$ cat src/rtl/rbm_pkg.sv
// Shared defaults, state encoding and address-width helper for the RBM inference sequencer.
package rbm_pkg;

  localparam int N_VISIBLE_DEFAULT = 784;
  localparam int N_HIDDEN_DEFAULT  = 441;
  localparam int N_CLASS_DEFAULT   = 10;
  localparam int W_WIDTH_DEFAULT   = 12;
  localparam int CNT_W_DEFAULT     = 8;

  typedef enum logic [3:0] {
    S_IDLE,
    S_H_TERM,
    S_H_BIAS,
    S_H_SAMPLE,
    S_C_TERM,
    S_C_BIAS,
    S_C_SAMPLE,
    S_ARGMAX,
    S_DONE
  } rbm_state_t;

  // Index width for a table of n entries; never narrower than one bit.
  function automatic int addr_w(input int n);
    return (n > 1) ? $clog2(n) : 1;
  endfunction

endpackage

$ cat src/rtl/rbm_sequencer_spike_counter_bank.sv
// Per-class saturating spike counters with a debug read port and a one-entry-per-cycle argmax scan.
module spike_counter_bank
  import rbm_pkg::*;
#(
  parameter int N_CLASS = N_CLASS_DEFAULT,
  parameter int CNT_W   = CNT_W_DEFAULT,
  localparam int IDX_W  = addr_w(N_CLASS)
) (
  input  logic             clock,
  input  logic             reset,
  input  logic             clear,
  input  logic             inc_en,
  input  logic [IDX_W-1:0] inc_idx,
  input  logic             inc_val,
  input  logic             scan_en,
  input  logic [IDX_W-1:0] scan_idx,
  input  logic [IDX_W-1:0] rd_sel,
  output logic [CNT_W-1:0] rd_data,
  output logic [IDX_W-1:0] best_idx
);

  localparam logic [CNT_W-1:0] CNT_MAX = '1;

  logic [CNT_W-1:0] count [N_CLASS];
  logic [CNT_W-1:0] best_val;

  always_ff @(posedge clock) begin
    if (reset || clear) begin
      for (int i = 0; i < N_CLASS; i++) count[i] <= '0;
      best_val <= '0;
      best_idx <= '0;
    end else begin
      if (inc_en && inc_val) begin
        for (int i = 0; i < N_CLASS; i++) begin
          if (inc_idx == IDX_W'(i) && count[i] != CNT_MAX) count[i] <= count[i] + 1'b1;
        end
      end
      // Entry 0 seeds the scan; strict compare keeps the lowest index on ties.
      if (scan_en) begin
        for (int i = 0; i < N_CLASS; i++) begin
          if (scan_idx == IDX_W'(i) && (i == 0 || count[i] > best_val)) begin
            best_val <= count[i];
            best_idx <= IDX_W'(i);
          end
        end
      end
    end
  end

  always_comb begin
    rd_data = '0;
    for (int i = 0; i < N_CLASS; i++) begin
      if (rd_sel == IDX_W'(i)) rd_data = count[i];
    end
  end

endmodule

$ cat src/rtl/rbm_sequencer.sv
// Sequences the Main RBM datapath through hidden and classifier layers for a programmable
// number of iterations, then reports the class with the most spikes.
//
// state      | meaning
// -----------+-----------------------------------------------------------
// S_IDLE     | waiting for start
// S_H_TERM   | feed image_bit / hidden weight for pix_addr of hidden unit
// S_H_BIAS   | feed hidden bias with pixel forced to 1
// S_H_SAMPLE | bias again; latch Main's hidden bit into the buffer
// S_C_TERM   | feed buffered hidden bit / class weight for hid_addr
// S_C_BIAS   | feed class bias with hidden_pixel forced to 1
// S_C_SAMPLE | bias again; add Main's spike to the class counter
// S_ARGMAX   | scan one counter per cycle for the maximum
// S_DONE     | publish result, pulse done next cycle
module rbm_sequencer
  import rbm_pkg::*;
#(
  parameter int N_VISIBLE = N_VISIBLE_DEFAULT,
  parameter int N_HIDDEN  = N_HIDDEN_DEFAULT,
  parameter int N_CLASS   = N_CLASS_DEFAULT,
  parameter int W_WIDTH   = W_WIDTH_DEFAULT,
  parameter int CNT_W     = CNT_W_DEFAULT,
  localparam int PIX_W    = addr_w(N_VISIBLE),
  localparam int HID_W    = addr_w(N_HIDDEN),
  localparam int CLS_W    = addr_w(N_CLASS)
) (
  input  logic               clock,
  input  logic               reset,
  input  logic               start,
  input  logic [7:0]         iterations,
  output logic               busy,
  output logic               done,
  output logic [CLS_W-1:0]   result_class,
  output logic [PIX_W-1:0]   pix_addr,
  output logic [HID_W-1:0]   hid_addr,
  output logic [CLS_W-1:0]   cls_addr,
  input  logic               image_bit,
  input  logic [W_WIDTH-1:0] h_weight,
  input  logic [W_WIDTH-1:0] h_bias,
  input  logic               order_bit,
  input  logic [W_WIDTH-1:0] c_weight,
  input  logic [W_WIDTH-1:0] c_bias,
  output logic [W_WIDTH-1:0] hvalue,
  output logic               pixel,
  output logic               hidden_switch,
  output logic               enable_hidden,
  output logic [W_WIDTH-1:0] cvalue,
  output logic               hidden_pixel,
  output logic               enable_classi,
  input  logic               hidden,
  input  logic               spike,
  input  logic [CLS_W-1:0]   cnt_sel,
  output logic [CNT_W-1:0]   cnt_out
);

  localparam logic [PIX_W-1:0] PIX_LAST = PIX_W'(N_VISIBLE - 1);
  localparam logic [HID_W-1:0] HID_LAST = HID_W'(N_HIDDEN - 1);
  localparam logic [CLS_W-1:0] CLS_LAST = CLS_W'(N_CLASS - 1);

  rbm_state_t          state;
  logic [7:0]          iter_left;
  logic [N_HIDDEN-1:0] hbuf;
  logic [CLS_W-1:0]    best_idx;
  logic                accept;

  assign accept = (state == S_IDLE) && start;

  spike_counter_bank #(
    .N_CLASS (N_CLASS),
    .CNT_W   (CNT_W)
  ) u_counters (
    .clock    (clock),
    .reset    (reset),
    .clear    (accept),
    .inc_en   (state == S_C_SAMPLE),
    .inc_idx  (cls_addr),
    .inc_val  (spike),
    .scan_en  (state == S_ARGMAX),
    .scan_idx (cls_addr),
    .rd_sel   (cnt_sel),
    .rd_data  (cnt_out),
    .best_idx (best_idx)
  );

  always_ff @(posedge clock) begin
    if (reset) begin
      state         <= S_IDLE;
      iter_left     <= '0;
      hbuf          <= '0;
      busy          <= 1'b0;
      done          <= 1'b0;
      result_class  <= '0;
      pix_addr      <= '0;
      hid_addr      <= '0;
      cls_addr      <= '0;
      enable_hidden <= 1'b0;
      enable_classi <= 1'b0;
    end else begin
      done <= 1'b0;
      case (state)
        S_IDLE: begin
          if (start) begin
            busy      <= 1'b1;
            iter_left <= iterations;
            pix_addr  <= '0;
            hid_addr  <= '0;
            cls_addr  <= '0;
            if (iterations == 8'd0) begin
              state <= S_DONE;
            end else begin
              state         <= S_H_TERM;
              enable_hidden <= 1'b1;
            end
          end
        end
        S_H_TERM: begin
          if (pix_addr == PIX_LAST) state <= S_H_BIAS;
          else pix_addr <= pix_addr + 1'b1;
        end
        S_H_BIAS: state <= S_H_SAMPLE;
        S_H_SAMPLE: begin
          hbuf[hid_addr] <= hidden;
          if (hid_addr != HID_LAST) begin
            hid_addr <= hid_addr + 1'b1;
            pix_addr <= '0;
            state    <= S_H_TERM;
          end else begin
            hid_addr      <= '0;
            state         <= S_C_TERM;
            enable_hidden <= 1'b0;
            enable_classi <= 1'b1;
          end
        end
        S_C_TERM: begin
          if (hid_addr == HID_LAST) state <= S_C_BIAS;
          else hid_addr <= hid_addr + 1'b1;
        end
        S_C_BIAS: state <= S_C_SAMPLE;
        S_C_SAMPLE: begin
          if (cls_addr != CLS_LAST) begin
            cls_addr <= cls_addr + 1'b1;
            hid_addr <= '0;
            state    <= S_C_TERM;
          end else begin
            iter_left     <= iter_left - 1'b1;
            enable_classi <= 1'b0;
            pix_addr      <= '0;
            hid_addr      <= '0;
            cls_addr      <= '0;
            if (iter_left != 8'd1) begin
              state         <= S_H_TERM;
              enable_hidden <= 1'b1;
            end else begin
              state <= S_ARGMAX;
            end
          end
        end
        S_ARGMAX: begin
          if (cls_addr == CLS_LAST) state <= S_DONE;
          else cls_addr <= cls_addr + 1'b1;
        end
        S_DONE: begin
          done         <= 1'b1;
          busy         <= 1'b0;
          result_class <= best_idx;
          state        <= S_IDLE;
        end
        default: state <= S_IDLE;
      endcase
    end
  end

  // Memory data is same-cycle, so the operand muxes stay combinational on the registered state.
  always_comb begin
    hvalue       = '0;
    pixel        = 1'b0;
    cvalue       = '0;
    hidden_pixel = 1'b0;
    case (state)
      S_H_TERM: begin
        pixel  = image_bit;
        hvalue = h_weight;
      end
      S_H_BIAS, S_H_SAMPLE: begin
        pixel  = 1'b1;
        hvalue = h_bias;
      end
      S_C_TERM: begin
        hidden_pixel = hbuf[hid_addr];
        cvalue       = c_weight;
      end
      S_C_BIAS, S_C_SAMPLE: begin
        hidden_pixel = 1'b1;
        cvalue       = c_bias;
      end
      default: ;
    endcase
  end

  assign hidden_switch = order_bit;

endmodule

$ cat config.mk
export PLATFORM = asap7
export DESIGN_NAME = rbm_sequencer
export DESIGN_NICKNAME = d
export VERILOG_FILES = /design/src/rtl/rbm_pkg.sv /design/src/rtl/rbm_sequencer_spike_counter_bank.sv /design/src/rtl/rbm_sequencer.sv
export SDC_FILE = /design/constraint.sdc
export NUM_CORES = 2
export LEC_CHECK = 0
export BUFFER_PORTS_ARGS = -buffer_cell BUFx2_ASAP7_75t_R
export CAP_MARGIN = 20
export CORE_ASPECT_RATIO = 1.1
export CORE_MARGIN = 1
export CORE_UTILIZATION = 38
export CORNER = TC
export DETAILED_ROUTE_END_ITERATION = 7
export SYNTH_ARGS = -nofsm -noshare
export SYNTH_HDL_FRONTEND = slang
export SYNTH_SLANG_ARGS = --single-unit
$ cat constraint.sdc
# times in ps, capacitances in fF
create_clock -name clock -period 1210 [get_ports clock]
set_clock_uncertainty 15 [all_clocks]
set_input_delay 242 -clock clock [delete_from_list [all_inputs] [get_ports clock]]
set_output_delay 242 -clock clock [all_outputs]
set_load 0.5 [all_outputs]
# After elaboration in Yosys (flattened, before gate mapping)
# Memory sizes are Yosys's and may differ from the RTL's.
# Cells that the tools add are included.
[classes]
n_eq_ne = 53
muxes = 128
n_reduce_logical = 46
n_bitwise = 10
n_addsub = 14
order_cmp = 11
[ops]
columns = ["op", "count"]
rows = [
  ["441-bit bitwise mux", 1],
  ["8-bit 2-to-1 mux", 32],
  ["8-bit by 1-bit adder with 8-bit output, second input constant", 10],
  ["8-bit inequality test, second input constant", 10],
  ["8-bit > comparator", 9],
  ["4-bit 2-to-1 mux", 18],
  ["1-bit 2-to-1 mux", 53],
  ["4-bit by 3-bit equality test with 1-bit output, second input constant", 12],
  ["12-bit case mux with 2 select lines", 2],
  ["10-bit 2-to-1 mux", 4],
  ["10-bit case mux with 4 select lines", 1],
  ["9-bit case mux with 4 select lines", 1],
  ["4-bit case mux with 8 select lines", 1],
  ["9-bit 2-to-1 mux", 3],
  ["4-bit by 2-bit equality test with 1-bit output, second input constant", 6],
  ["2-bit inequality test, second input constant", 12],
  ["1-bit logical AND", 22],
  ["4-bit equality test, second input constant", 5],
  ["8-bit case mux with 2 select lines", 1],
  ["4-bit by 1-bit equality test with 1-bit output, second input constant", 3],
  ["4-bit zero test", 3],
  ["4-bit case mux with 3 select lines", 1],
  ["3-bit AND reduction", 4],
  ["10-bit by 1-bit adder with 10-bit output, second input constant", 1],
  ["other kinds (27)", 47],
]
[totals]
reg_bits = 496
out_inout_bits = 66
memories = 1
ram_bits = 80
[memory_table]
columns = ["name", "words", "word_bits", "rd", "rd_ports_with_merged_regs", "wr", "line", "text"]
rows = [
  ["u_counters.count", 10, 8, 10, 0, 10, "rbm_sequencer_spike_counter_bank.sv:24", "logic [CNT_W-1:0] count [N_CLASS];"],
]

# Depth between registers and ports, before layout
# An unclocked memory read counts as a cell.
[logic_depth]
ltp_word = 12
ltp_mapped = 13
mapped_depth_nobuf = 9

# Hierarchy
# From an unflattened synthesis, not the netlist that was laid out.
[unflattened]
cells_unflattened = 4297
area_unflattened_um2 = 519.106
[modules_own_cells]
columns = ["module", "seq_area_each_um2", "area_each_um2", "cells_per_inst", "instances"]
rows = [
  ["rbm_sequencer", 141.134, 400.454, 3315, 1],
  ["spike_counter_bank", 26.827, 118.652, 982, 1],
]

# Worst setup path after synthesis
# OpenSTA, ideal clock, no wires.
[synth_timing]
kind = "input to output"
start = "in cnt_sel[3]"
end = "out cnt_out[6]"
setup_slack_ps = 520.9
arrival_time_ps = 432.1
cell_stages = 7
n_path_buf = 1
required_ps = 953.0
cell_sequence = "BUFx2 INVx1 OR4x1 OA222x2 OA211x2 AND3x1 INVx1"
[synth_via]
elab_chain_cells = 11
elab_cells_between_ends = 20
[synth_rtl]
columns = ["item", "line", "text"]
rows = [
  ["from (decl)", "rbm_sequencer.sv:52", "input logic [CLS_W-1:0] cnt_sel,"],
  ["4-bit zero test", "rbm_sequencer_spike_counter_bank.sv:53", "if (rd_sel == IDX_W'(i)) rd_data = count[i];"],
  ["8-bit 2-to-1 mux (9 in a row)", "rbm_sequencer_spike_counter_bank.sv:53", ""],
  ["8-bit 2-to-1 mux (*)", "rbm_sequencer_spike_counter_bank.sv:53", ""],
  ["to (decl)", "rbm_sequencer.sv:53", "output logic [CNT_W-1:0] cnt_out"],
]
# Every way passes the cells marked *; elsewhere a longest branch is shown, timed or not.

# Worst setup path after layout
[layout_timing]
start = "reg hid_addr[0]"
end = "out hidden_pixel"
[layout_via]
elab_chain_cells = 3
[layout_rtl]
columns = ["item", "line", "text"]
rows = [
  ["from (decl)", "rbm_sequencer.sv:35", "output logic [HID_W-1:0] hid_addr,"],
  ["from (signal assigned)", "rbm_sequencer.sv:124", "hid_addr <= hid_addr + 1'b1;"],
  ["from (signal assigned)", "rbm_sequencer.sv:136", "else hid_addr <= hid_addr + 1'b1;"],
  ["1-bit binary-select mux with 9-bit select", "rbm_sequencer.sv:189", "hidden_pixel = hbuf[hid_addr];"],
  ["1-bit 2-to-1 mux (implied by the code)", "rbm_sequencer.sv:189", ""],
  ["1-bit case mux with 2 select lines", "rbm_sequencer.sv:179", "case (state)"],
  ["to (decl)", "rbm_sequencer.sv:48", "output logic hidden_pixel,"],
]
# Every way passes these cells. The select of a mux whose other input is x is not followed.

==> impl_metrics.json <==
{
  "ios": 133,
  "rsz0062_at_grt": "false",
  "finalWorstSetupSlack_ps": 192,
  "total_power_mw": 1.36,
  "power_frac_comb_pct": 19.4,
  "syn-num-nets": 4397,
  "static-leakage-power_nw": 527,
  "grtUsageTotal_pct": 9.63,
  "switching_share_pct": 28.4,
  "grt_max_degree": 174,
  "seq_power_share_pct": 44.2,
  "finalMaxSlewViolations": 0,
  "num_antenna_cells": 0,
  "critPathLaunchType": "flop",
  "max-cap-violations": 0,
  "core_um2": 1340,
  "design_area_um2": 523,
  "clkPwrFrac_pct": 36.4,
  "clk_path_buf_depth": 3,
  "ctsResizeCount": 0,
  "die_h_um": 40.6,
  "nNetsFinal": 4168,
  "cts-hold-fix-buffers": 0,
  "dp_slack_ps": 310,
  "cts_buffers": 36,
  "fin_cells": 4485,
  "cp.arrival_ps": 761,
  "grt-ovfl-total": 0,
  "max_freq_mhz": 982,
  "ant_nets": 0,
  "cts_tree": "built",
  "netlist_area_um2": 514,
  "synthCells": 4330,
  "netlist_top_cells_count": "624 x OR3x1, 576 x DFFHQNx1, 565 x AND3x1, 484 x OAI21x1, 403 x BUFx2",
  "hp-class": "flop to flop",
  "yosysMostFrequentCell": "OR3x1",
  "dieWidth_um": 37.1,
  "yosys.area.top_type_share_pct": 32.7,
  "clock_sinks": 576,
  "dp.cells": 4416,
  "rows": 142,
  "use_m4_pct": 1.27,
  "initial_core_util_pct": 38.3,
  "synth_top_area_cell": "DFFHQNx1",
  "setup-violations-final": 0,
  "detail_route.drc_violations": 0,
  "ys_seq_elements": 576,
  "clock_latency_ps": 100,
  "whs_path_depth": 1,
  "yosysWarnings": 1,
  "crit_path_end_kind": "output pin",
  "grt_pass1_wl_um": 18800,
  "p_int_mw": 0.974,
  "fin_crit_ps": 1018,
  "io_buffers": 130,
  "wire_per_inst_um": 2.82,
  "cts_setup_buffers": 0,
  "cts-root-buf": "BUFx8",
  "relSlewSlack_pct": 5.75,
  "synth.distinct_cells": 48,
  "synth.avg_cell_area_um2": 0.119,
  "dpl.hpwl_um": 7640,
  "worstMarginPinSlew_ps": 302,
  "cp.required_ps": 953,
  "viasPerCell": 8.63,
  "crit_type": "flop to output pin",
  "path_max_fanout": 81,
  "grt_util_m3_pct": 20.7,
  "m2_usage_pct": 23.1,
  "grt_pass1_vias": 32700,
  "vdd_drop_max_uv": 935,
  "area_delta_synth_final_pct": 1.71,
  "hold_viol": 0,
  "p_per_area_nw_per_um2": 2600,
  "yosys_most_used_dff": "DFFHQNx1",
  "place.gp.congestion": 0.604,
  "placed_cell_area_um2": 505,
  "path_clk_slew_ps": 20,
  "outcome": "complete, no violations",
  "top_usage_layer": "M2",
  "cts-htree-levels": 2,
  "drive_gt1_share_pct": 20.2,
  "wl_um": 12700,
  "async_flop_share_pct": 0,
  "period_share_pct": 84.1,
  "setup_tns_ps": 0,
  "die-area_um2": 1500,
  "dr.first_iter.drc_count": 1091,
  "r2r_cells": 6,
  "firstDrtPassIters": 4,
  "p_sw_mw": 0.386,
  "yosysSeqAreaShare_pct": 32.7,
  "synth.area.top_cells": "DFFHQNx1 33%, OAI21x1 11%, OR3x1 11%",
  "vias": 38700
}
## through the flow
step / util, % / hold WS (ps)
floorplan: - / 40.7
finish: 38.9 / 42.9
global placement: 37.6 / 43.7
detailed placement: 37.6 / 43.8
global route: 38.9 / 46.6
CTS: 38.8 / 44.2
## critical path, cell delays in order, from the launching register on
cell and delay [ps]:
DFFHQNx3 130, INVx3 95, BUFx3 77, OA211x2 63, OR3x1 30, AND3x1 18, OA21x2 24, OR3x1 36
OA221x2 40, OR4x1 41, AO21x1 25, BUFx2 20
## area by class of cell
| cell class | count | area, um^2 |
|---|---|---|
| repair buffers | 189 | 16.5 |
| well taps | 356 | 10.4 |
| clock buffers | 59 | 15.8 |
| clock inverters | 7 | 0.933 |
| flip-flops and latches | 576 | 168 |
| multi-input cells | 2925 | 295 |
| inverters | 373 | 16.7 |
| fillers | 6448 | 821 |
## flip-flops by register name, indices dropped and copies added, names as in the netlist
register             count
busy                     1
cls_addr                 4
done                     1
enable_classi            1
enable_hidden            1
hbuf                   441
hid_addr                 9
iter_left                8
pix_addr                10
result_class             4
state                    4
u_counters.best_idx      4
u_counters.best_val      8
u_counters.count        80
## routing by layer
metal | vias up | wire (um)
M7 | - | 0
M4 | 207 | 917
M2 | 21800 | 5000
M6 | 0 | 0
M5 | 4 | 235
M3 | 1937 | 6520
M1 | 14800 | -
## power by group through the flow
| stage | sequential [mW] | combinational [mW] | clock (mW) |
|---|---|---|---|
| after floorplan | 0.606 | 0.244 | 0 |
| after global placement | 0.621 | 0.260 | 0 |
| after detailed placement | 0.622 | 0.260 | 0 |
| after CTS | 0.603 | 0.261 | 0.500 |
| after global routing | 0.602 | 0.276 | 0.515 |
| final | 0.602 | 0.264 | 0.495 |
## cells by family (layout without fill, tap and decap cells)
family | count (synthesis) | after routing | synth area share [%]
simple gates | 1741 | 1741 | 30.0
compound gates | 1149 | 1149 | 26.2
buf+inv | 829 | 628 | 10.0
flops | 576 | 576 | 32.7
xor+xnor | 27 | 27 | 0.856
fa+ha+maj | 8 | 8 | 0.204
## final timing paths
kind | start | endpoint | slack, ps
setup / recovery | hid_addr[0] | hidden_pixel | 192
hold / removal | u_counters.best_idx[1] | u_counters.best_idx[1] | 43
setup reg to reg | hid_addr[0] | hbuf[180] | 587
hold reg to reg | u_counters.best_idx[1] | u_counters.best_idx[1] | 43
## placed cells by master (no fill, tap or decap), drive strengths merged, types with 62 or more instances in the layout
| cell | n |
|---|---|
| NAND2 | 310 |
| BUF | 248 |
| OA21 | 71 |
| AND2 | 73 |
| DFFHQN | 576 |
| OAI21 | 484 |
| OA211 | 274 |
| OR3 | 624 |
| AND3 | 565 |
| INV | 379 |
| AO21 | 128 |
| OR2 | 62 |
Note: power is estimated with default switching activity, not from simulation.
